$ cat config.mk
export PLATFORM = ihp-sg13g2
export DESIGN_NAME = ram_arbiter
export DESIGN_NICKNAME = d
export VERILOG_FILES = /design/src/rtl/ram_arbiter.sv
export SDC_FILE = /design/constraint.sdc
export NUM_CORES = 1
export LEC_CHECK = 0
export BUFFER_PORTS_ARGS = -buffer_cell sg13g2_buf_2
export CORE_UTILIZATION = 51
export DETAILED_ROUTE_END_ITERATION = 16
export PLACE_DENSITY_LB_ADDON = 0.12
export SETUP_SLACK_MARGIN = 0.02
export SYNTH_ARGS = -nofsm -noshare
export SYNTH_HDL_FRONTEND = slang
export SYNTH_SLANG_ARGS = --single-unit
$ cat constraint.sdc
create_clock -name clk -period 1.25 [get_ports clk]
set_input_delay 0.0625 -clock clk [delete_from_list [all_inputs] [get_ports clk]]
set_output_delay 0.0625 -clock clk [all_outputs]
set_load 0.03 [all_outputs]
$ cat src/rtl/ram_arbiter.sv
// Shares one single-port synchronous RAM between port A (CPU) and port B (loader) with round-robin arbitration.
// Define RAM_ARB_FIXED_PRIO_EN to make port A win every tie instead of alternating.
module ram_arbiter #(
  parameter int addr_width = 8,
  parameter int data_width = 8
) (
  input  logic                  clk,
  input  logic                  rst,
  input  logic                  req_a,
  input  logic                  we_a,
  input  logic [addr_width-1:0] addr_a,
  input  logic [data_width-1:0] wdata_a,
  output logic                  ack_a,
  output logic [data_width-1:0] rdata_a,
  input  logic                  req_b,
  input  logic                  we_b,
  input  logic [addr_width-1:0] addr_b,
  input  logic [data_width-1:0] wdata_b,
  output logic                  ack_b,
  output logic [data_width-1:0] rdata_b,
  output logic [addr_width-1:0] ram_addr,
  output logic [data_width-1:0] ram_din,
  output logic                  ram_we,
  input  logic [data_width-1:0] ram_dout,
  output logic                  busy
);

  typedef enum logic [1:0] {IDLE = 2'd0, ACCESS = 2'd1, ACK = 2'd2} state_t;
  typedef enum logic {PORT_A = 1'b0, PORT_B = 1'b1} port_t;

  state_t                state, state_next;
  port_t                 owner, owner_next;
  logic                  load;
  logic                  idle_pick_b;
  logic [addr_width-1:0] addr_q;
  logic [data_width-1:0] wdata_q;
  logic                  we_q;

`ifdef RAM_ARB_FIXED_PRIO_EN
  assign idle_pick_b = !req_a;
`else
  port_t last;
  // On a tie, the port that was not served most recently wins.
  assign idle_pick_b = !req_a || (last == PORT_A);
`endif

  always_comb begin
    state_next = state;
    owner_next = owner;
    load       = 1'b0;
    case (state)
      IDLE: begin
        if (req_a || req_b) begin
          load       = 1'b1;
          owner_next = idle_pick_b ? PORT_B : PORT_A;
          state_next = ACCESS;
        end
      end
      ACCESS: state_next = ACK;
      ACK: begin
        // The owner still holds req while it samples ack, so only the other port can chain in.
        if (owner == PORT_A && req_b) begin
          load       = 1'b1;
          owner_next = PORT_B;
          state_next = ACCESS;
        end else if (owner == PORT_B && req_a) begin
          load       = 1'b1;
          owner_next = PORT_A;
          state_next = ACCESS;
        end else begin
          state_next = IDLE;
        end
      end
      default: state_next = IDLE;
    endcase
  end

  always_ff @(posedge clk) begin
    if (rst) begin
      state   <= IDLE;
      owner   <= PORT_A;
      addr_q  <= '0;
      wdata_q <= '0;
      we_q    <= 1'b0;
`ifndef RAM_ARB_FIXED_PRIO_EN
      last    <= PORT_B;
`endif
    end else begin
      state <= state_next;
      owner <= owner_next;
`ifndef RAM_ARB_FIXED_PRIO_EN
      if (state == ACK) last <= owner;
`endif
      if (load) begin
        addr_q  <= (owner_next == PORT_B) ? addr_b  : addr_a;
        wdata_q <= (owner_next == PORT_B) ? wdata_b : wdata_a;
        we_q    <= (owner_next == PORT_B) ? we_b    : we_a;
      end
    end
  end

  // A write is gated by rst so a reset landing in ACCESS never corrupts the RAM.
  assign ram_addr = addr_q;
  assign ram_din  = wdata_q;
  assign ram_we   = (state == ACCESS) && we_q && !rst;
  assign ack_a    = (state == ACK) && (owner == PORT_A);
  assign ack_b    = (state == ACK) && (owner == PORT_B);
  assign rdata_a  = ack_a ? ram_dout : '0;
  assign rdata_b  = ack_b ? ram_dout : '0;
  assign busy     = (state != IDLE);

endmodule

Word level (Yosys, flattened, before mapping) --
Cells that the tools add are included.
Cells by class: equal/unequal tests 3, mux-type cells 18, bitwise operators 2, reductions and logical operators 12
Operators with widths (count):
- 8-bit two-way mux | 4
- 1-bit two-way mux | 10
- 1-bit logical AND | 6
- 2-bit one-hot mux with 3 select lines | 1
- 1-bit one-hot mux with 2 select lines | 2
- 2-bit by 1-bit equality test with 1-bit output (second input constant) | 1
- 2-bit equality test (second input constant) | 1
- 1-bit zero test | 2
- 2-bit zero test | 1
- 1-bit logical OR | 2
- 2-bit two-way mux | 1
- 2-bit != test (second input constant) | 1
- 1-bit NOT | 2
- 2-bit nonzero test | 1
Storage, ports and cells: flip-flop bits (word level) 21, input port bits 46, output and inout port bits 36, logic and storage cells 41

Longest topological paths before layout --
Gate-level depths: netlist of the first run.
word-level depth 6, gate-level depth with buffers 7, mapped depth without buffers 4

Worst setup path after synthesis of the first run --
No wires, ideal clock.
kind reg-to-output, start reg state[0], end out rdata_b[0], data arrival time 0.945 ns, data required time 1.188 ns, slack 0.243 ns, stages on the path, launching flop included 6, path buffers 2, cells stage by stage dfrbpq_1 -> buf_4 -> buf_4 -> nand2b_1 -> nor2_2 -> and2_1
On the way: longest elaborated chain between the ends 3
RTL lines:
- from (decl) | line 31 | state_t state, state_next;
- from (signal assigned) | line 89 | state <= state_next;
- 2-bit equality test | line 107 | assign ack_b = (state == ACK) && (owner == PORT_B);
- 1-bit logical AND | line 107
- named net ack_b | line 19 | output logic ack_b,
- 8-bit two-way mux | line 109 | assign rdata_b = ack_b ? ram_dout : '0;
- to (decl) | line 20 | output logic [data_width-1:0] rdata_b,
The timed path passes the listed nets, and every way through them passes these cells.

Worst setup path in the final report of the first run --
start reg state[1], end reg addr_q[6] (netlist: ram_addr[6])
On the way: longest elaborated chain between the ends 3
RTL lines:
- 2-bit equality test / 2-bit zero test (equally long branches) | line 51 | case (state)
- 1-bit one-hot mux with 2 select lines | line 51
- 8-bit two-way mux | line 95 | addr_q <= (owner_next == PORT_B) ? addr_b : addr_a;
- to (signal assigned) | line 95
- to (decl) | line 35 | logic [addr_width-1:0] addr_q;
Parallel ways exist; a longest one is shown, timed or not. A chain may end at the register's enable or synchronous reset.

==> qor.yml, run 1 <==
synth:
  synth_top_area_share_pct: 32.3
  synth_xor_area_share_pct: 0
  synthSimpleGateAreaFrac_pct: 37.0
  syn_area_per_cell_um2: 14.1
  ys_seq_area_share_pct: 32.3
  syn_area_mm2: 0.00319
  netlist_top_cells_area: "dfrbpq_1 32%, and2_1 10%, a221oi_1 7.7%"
  ys_ff_latch: 21
  synth_cells: 226
  synth.distinct_cells: 26
  ys_warn_count: 1
  synth_top_cell_by_area: "dfrbpq_1"
  muxShareOfSynthArea_pct: 0
  synth_compound_area_share_pct: 14.0
  synth_comb_area_leader: "simple AND/OR/NAND/NOR gates"
final_layout:
  num-nets-final: 404
  diodes: 0
  drive_above_1_share_pct: 31.8
  layout_common_cells: "99 x buf_2, 34 x and2_1, 31 x buf_1, 23 x inv_1, 21 x tiehi"
  layout.cells.non_filler: 359
  fin_area_mm2: 0.00416
  area_growth_pct: 30.5
  layout_commonest_cell: "buf_2"
floorplanning:
  start_util_pct: 53.6
  die_w_um: 114
  core.rowCount: 20
  ios: 82
  core_mm2: 0.00595
  die_h_um: 114
  nWellTaps: 0
  fp.dieArea_mm2: 0.0130
detailed_routing:
  wl_per_cell_um: 22.6
  viasPerCell: 5.52
  postRouteAntennaNets: 0
  drt_wl_total_mm: 8.11
  drt_iter0_drc: 133
  drc: 0
  vias: 1981
  drt_first_pass_iters: 4
pwr:
  intPower_w: 0.00136
  powerDensity_mw_per_mm2: 436
  seqPwrFrac_pct: 56.1
  p_leak_nw: 130
  switching_power_w: 0.000461
  clkPwrFrac_pct: 17.4
  ir_worst_vdd_mv: 3.86
  switching_share_pct: 25.4
  power_frac_comb_pct: 26.5
cts:
  cts_buffers: 5
  cts_buffer_depth: 2
  insertion_delay_ps: 190
  postCtsHoldBufs: 0
  cts.sinks: 21
  tritoncts: "done"
  htree_num_levels: 2
  clock-root-buffer: "buf_4"
  clk_pin_slew_ps: 50
sta:
  finalMaxSlewViolations: 0
  worst_clock_skew_ps: 2.62
  hold_viol: 0
  slew_headroom_pct: 90.6
  fin_ws_ps: 72.6
  setup_violations: 0
  grt_setup_unrepaired: "yes"
  post-route-period-util_pct: 94.2
  fmaxAchievable_mhz: 849
  worstMarginPinSlew_ps: 236
  final.min_clock_period_ps: 1180
  setup_tns_ps: 0
  drv_fanout: 0
place:
  portBuffers: 81
  numPlacedInstances: 345
  hpwl_mm: 6.49
  gp_congestion: 0.504
  place_area_mm2: 0.00400
  dp_worst_setup_slack_ps: -6.35
global_route:
  grt_max_degree: 9
  antenna_found_initial: 0
  grt_pass1_vias: 1997
  overflow: 0
  grt_pass1_wl_mm: 12.4
  gr-usage-all-layers_pct: 8.48
flow_run:
  drv_cap: 0
critical_path:
  required_ps: 1290
  cp.arrival_ps: 1220
  critPathCaptureType: "flip-flop"
  crit_type: "flip-flop to flip-flop"
  cp_max_fo: 6
  r2r_slack_ps: 70
  cp-start-kind: "flip-flop"
worst_hold_path:
  worstHoldPathType: "input pin to flip-flop"
run_status:
  status: "completed"
-- Yosys cell counts --
master and n:
a21oi_1 19, a221oi_1 17, a22oi_1 1, and2_1 35
and4_1 17, buf_1 3, buf_2 5, buf_4 9
buf_8 9, dfrbpq_1 21, inv_1 20, inv_2 1
nand2_1 1, nand2b_1 4, nand3_1 17, nand3b_1 1
nor2_1 19, nor2_2 2, nor2b_1 2, nor2b_2 1
nor3_1 1, nor4_1 16, nor4_2 1, o21ai_1 2
or2_1 1, tiehi 1
-- cell type report --
class                   instances  area (um^2)
fillers                       332         1790
multi-input cells             157         1630
repair buffers                131         1140
flip-flops and latches         21         1030
tie cells                      21          152
inverters                      21          116
clock buffers                   5         72.6
clock inverters                 3         16.3
-- kinds of logic after synthesis --
family	Yosys count
buffers and inverters	47
other	1
AND/OR/NAND/NOR	118
AO/OA/AOI/OAI	39
flip-flops	21
-- worst paths after layout --
kind,startpoint,end,cells past startpoint
worst max-delay path,state[1]$_SDFFE_PP0P_,ram_addr[6]$_SDFFE_PP0P_,6
worst min-delay path,rst,state[1]$_SDFFE_PP0P_,2
worst max register to register,state[1]$_SDFFE_PP0P_,ram_addr[6]$_SDFFE_PP0P_,6
worst min register to register,ram_din[6]$_SDFFE_PP0P_,ram_din[6]$_SDFFE_PP0P_,2
-- layer usage --
metal / global-route usage [%] / part of all wire [%] / routed length (um) / vias to the layer above
Metal2: 21.6 / 52 / 4230 / 860
Metal4: 0.0740 / 3.7 / 304 / 0
Metal1: - / - / - / 1060
Metal3: 13.3 / 44 / 3570 / 61
Metal5: 0 / 0 / 0 / -
-- timing repair --
item	CTS	global route
setup buffers	1	5
resized for setup	0	12
pin swaps	1	2
endpoints found under the setup margin	5	32
gates cloned	0	0
hold endpoints to repair	0	0
-- power by group through the flow --
stage | combinational [W] | clock, W | sequential [W]
6_report | 0.000481 | 0.000316 | 0.00102
2_1_floorplan | 0.000282 | 0 | 0.00108
4_1_cts | 0.000471 | 0.000324 | 0.00102
3_5_place_dp | 0.000467 | 0 | 0.00103
5_1_grt | 0.000526 | 0.000354 | 0.00102
3_3_place_gp | 0.000459 | 0 | 0.00103
-- worst max-delay path: stages, from the launching register on --
cell,delay (ps)
dfrbpq_2,220
nor2b_2,100
o21ai_1,220
buf_2,160
buf_1,140
a21oi_1,80
nor4_1,120
-- stage by stage --
step	total power [W]	hold slack [ps]	util [%]
detailed placement	0.00150	278	67.3
global placement	0.00149	271	67.1
floorplan	0.00136	124	-
global route	0.00190	76.2	69.9
finish	0.00182	79.1	69.9
CTS	0.00181	74.5	68.9
-- flip-flops by register name, summed over array words and instances (netlist names) --
register  flops
last          1
ram_din       8
we_q          1
ram_addr      8
state         2
owner         1
Note: power is estimated with default switching activity, not from simulation.
==> run 2: changes to the inputs <==
==> constraint.sdc (replaced) <==
create_clock -name clk -period 1.25 [get_ports clk]
set_input_delay 0.0625 -clock clk [delete_from_list [all_inputs] [get_ports clk]]
set_output_delay 0.0625 -clock clk [all_outputs]
set_load 0.01 [all_outputs]
==> qor.yml, run 2 (synthesis gave the netlist of run 1 again) <==
run_status:
  status: "completed"  # unchanged
detailed_routing:
  drt_iter0_drc: 153  # was 133
  drc: 0  # unchanged
  wl_metal4_um: 161  # was 304 um
  drt_wl_total_mm: 7.65  # was 8.11 mm
  wl_metal2_mm: 4.20  # was 4.23 mm
  vias: 1891  # was 1981
  wl_per_cell_um: 21.8  # was 22.6 um
  drt_first_pass_iters: 4  # unchanged
  wl_metal3_mm: 3.28  # was 3.57 mm
  postRouteAntennaNets: 0  # unchanged
  viasPerCell: 5.39  # was 5.52
sta:
  slew_headroom_pct: 93.3  # was 90.6%
  grt_setup_unrepaired: "yes"  # unchanged
  setup_tns_ps: 0  # unchanged
  setup_violations: 0  # unchanged
  final.min_clock_period_ps: 1120  # was 1180 ps
  fmaxAchievable_mhz: 893  # was 849 MHz
  finalMaxSlewViolations: 0  # unchanged
  drv_fanout: 0  # unchanged
  worst_clock_skew_ps: 4.53  # was 2.62 ps
  worstMarginPinSlew_ps: 167  # was 236 ps
  post-route-period-util_pct: 89.6  # was 94.2%
  hold_viol: 0  # unchanged
pwr:
  ir_worst_vdd_mv: 3.08  # was 3.86 mV
  intPower_w: 0.00135  # was 0.00136 W
  switching_share_pct: 23.0  # was 25.4%
  seqPwrFrac_pct: 58.3  # was 56.1%
  switching_power_w: 0.000402  # was 0.000461 W
  clkPwrFrac_pct: 18.3  # was 17.4%
  powerDensity_mw_per_mm2: 426  # was 436 mW/mm^2
  power_frac_comb_pct: 23.4  # was 26.5%
  p_leak_nw: 136  # was 130 nW
critical_path:
  cp.arrival_ps: 1170  # was 1220 ps
  required_ps: 1300  # was 1290 ps
  cp_max_fo: 8  # was 6
  cp-start-kind: "flip-flop"  # unchanged
  critPathCaptureType: "flip-flop"  # unchanged
  crit_type: "flip-flop to flip-flop"  # unchanged
place:
  numPlacedInstances: 342  # was 345
  portBuffers: 81  # unchanged
  hpwl_mm: 6.20  # was 6.49 mm
  gp_congestion: 0.499  # was 0.504
global_route:
  grt_pass1_wl_mm: 11.8  # was 12.4 mm
  grt_pass1_vias: 1965  # was 1997
  grt_max_degree: 9  # unchanged
  gr-usage-all-layers_pct: 8.10  # was 8.48%
  overflow: 0  # unchanged
  antenna_found_initial: 0  # unchanged
cts:
  htree_num_levels: 2  # unchanged
  insertion_delay_ps: 190  # about the same
  cts_buffers: 5  # unchanged
  postCtsHoldBufs: 0  # unchanged
  clk_pin_slew_ps: 50  # about the same
  cts.sinks: 21  # unchanged
  tritoncts: "done"  # unchanged
  clock-root-buffer: "buf_4"  # unchanged
  cts_buffer_depth: 2  # unchanged
floorplanning:
  ios: 82  # unchanged
  fp.dieArea_mm2: 0.0130  # unchanged
  start_util_pct: 53.6  # unchanged
  core_mm2: 0.00595  # unchanged
  die_h_um: 114  # unchanged
  die_w_um: 114  # unchanged
  nWellTaps: 0  # unchanged
  core.rowCount: 20  # unchanged
final_layout:
  diodes: 0  # unchanged
  layout.cells.non_filler: 351  # was 359
  drive_above_1_share_pct: 30.8  # was 31.8%
  num-nets-final: 396  # was 404
  multiInputGateArea_mm2: 0.00163  # about the same
  layout_commonest_cell: "buf_2"  # unchanged
  fillers: 325  # was 332
  layout_common_cells: "93 x buf_2, 35 x and2_1, 27 x buf_1, 23 x inv_1, 21 x tiehi"  # was 99 x buf_2, 34 x and2_1, 31 x buf_1, 23 x inv_1, 21 x tiehi
  area_growth_pct: 28.8  # was 30.5%
  seqCellArea_mm2: 0.00103  # unchanged
flow_run:
  drv_cap: 0  # unchanged
worst_hold_path:
  worstHoldPathType: "input pin to flip-flop"  # unchanged
[run 2: power groups by stage]
stage	combinational, W	sequential [W]	clock (W)
floorplan	0.000271	0.00104	0
global placement	0.000402	0.00103	0
detailed placement	0.000407	0.00103	0
CTS	0.000408	0.00102	0.000329
global route	0.000460	0.00103	0.000359
finish	0.000410	0.00102	0.000320
[run 2: routing by layer]
layer / vias up / global-route usage [%] / share of wire [%]
Metal5: - / 0 / 0.16
Metal4: 2 / 0 / 2.1
Metal3: 41 / 12.4 / 43
Metal2: 802 / 21.0 / 55
Metal1: 1046 / - / -
[run 2: layout make-up]
cell class              count  area share [%]
multi-input cells         157            39.6
clock buffers               5            1.77
inverters                  21            2.83
flip-flops and latches     21            25.1
clock inverters             3           0.397
repair buffers            123            26.6
tie cells                  21            3.71
[run 2: timing repair]
action,CTS,global route
endpoints found under the setup margin,0,15
setup buffers,0,1
resized for setup,0,9
[run 2: critical path, cell delays in order (launching register included)]
cell and delay (ps):
dfrbpq_1 230, nand2b_1 110, a22oi_1 120, buf_2 140, buf_2 130, a221oi_1 90, nor4_1 170
[run 2: worst paths after layout]
path	cells after the start	startpoint	slack [ps]	endpoint
hold / removal	2	rst	70	ram_din[4]$_SDFFE_PP0P_
setup / recovery	6	state[0]$_SDFFE_PP0P_	130	ram_addr[4]$_SDFFE_PP0P_
setup reg to reg	6	state[0]$_SDFFE_PP0P_	130	ram_addr[4]$_SDFFE_PP0P_
hold reg to reg	2	ram_din[4]$_SDFFE_PP0P_	290	ram_din[4]$_SDFFE_PP0P_
[run 2: stage by stage]
step | total power (W) | setup slack, ps | hold WS [ps] | utilization [%] | area (um^2)
floorplan | 0.00131 | 324 | 124 | - | 3330
global placement | 0.00143 | 90.5 | 267 | 67.2 | 4000
detailed placement | 0.00144 | 94.6 | 267 | 67.2 | 4000
CTS | 0.00176 | 72.7 | 56.9 | 68.7 | 4090
global route | 0.00184 | 7.56 | 68.0 | 69.1 | 4110
finish | 0.00175 | 130 | 70.1 | 69.1 | 4110
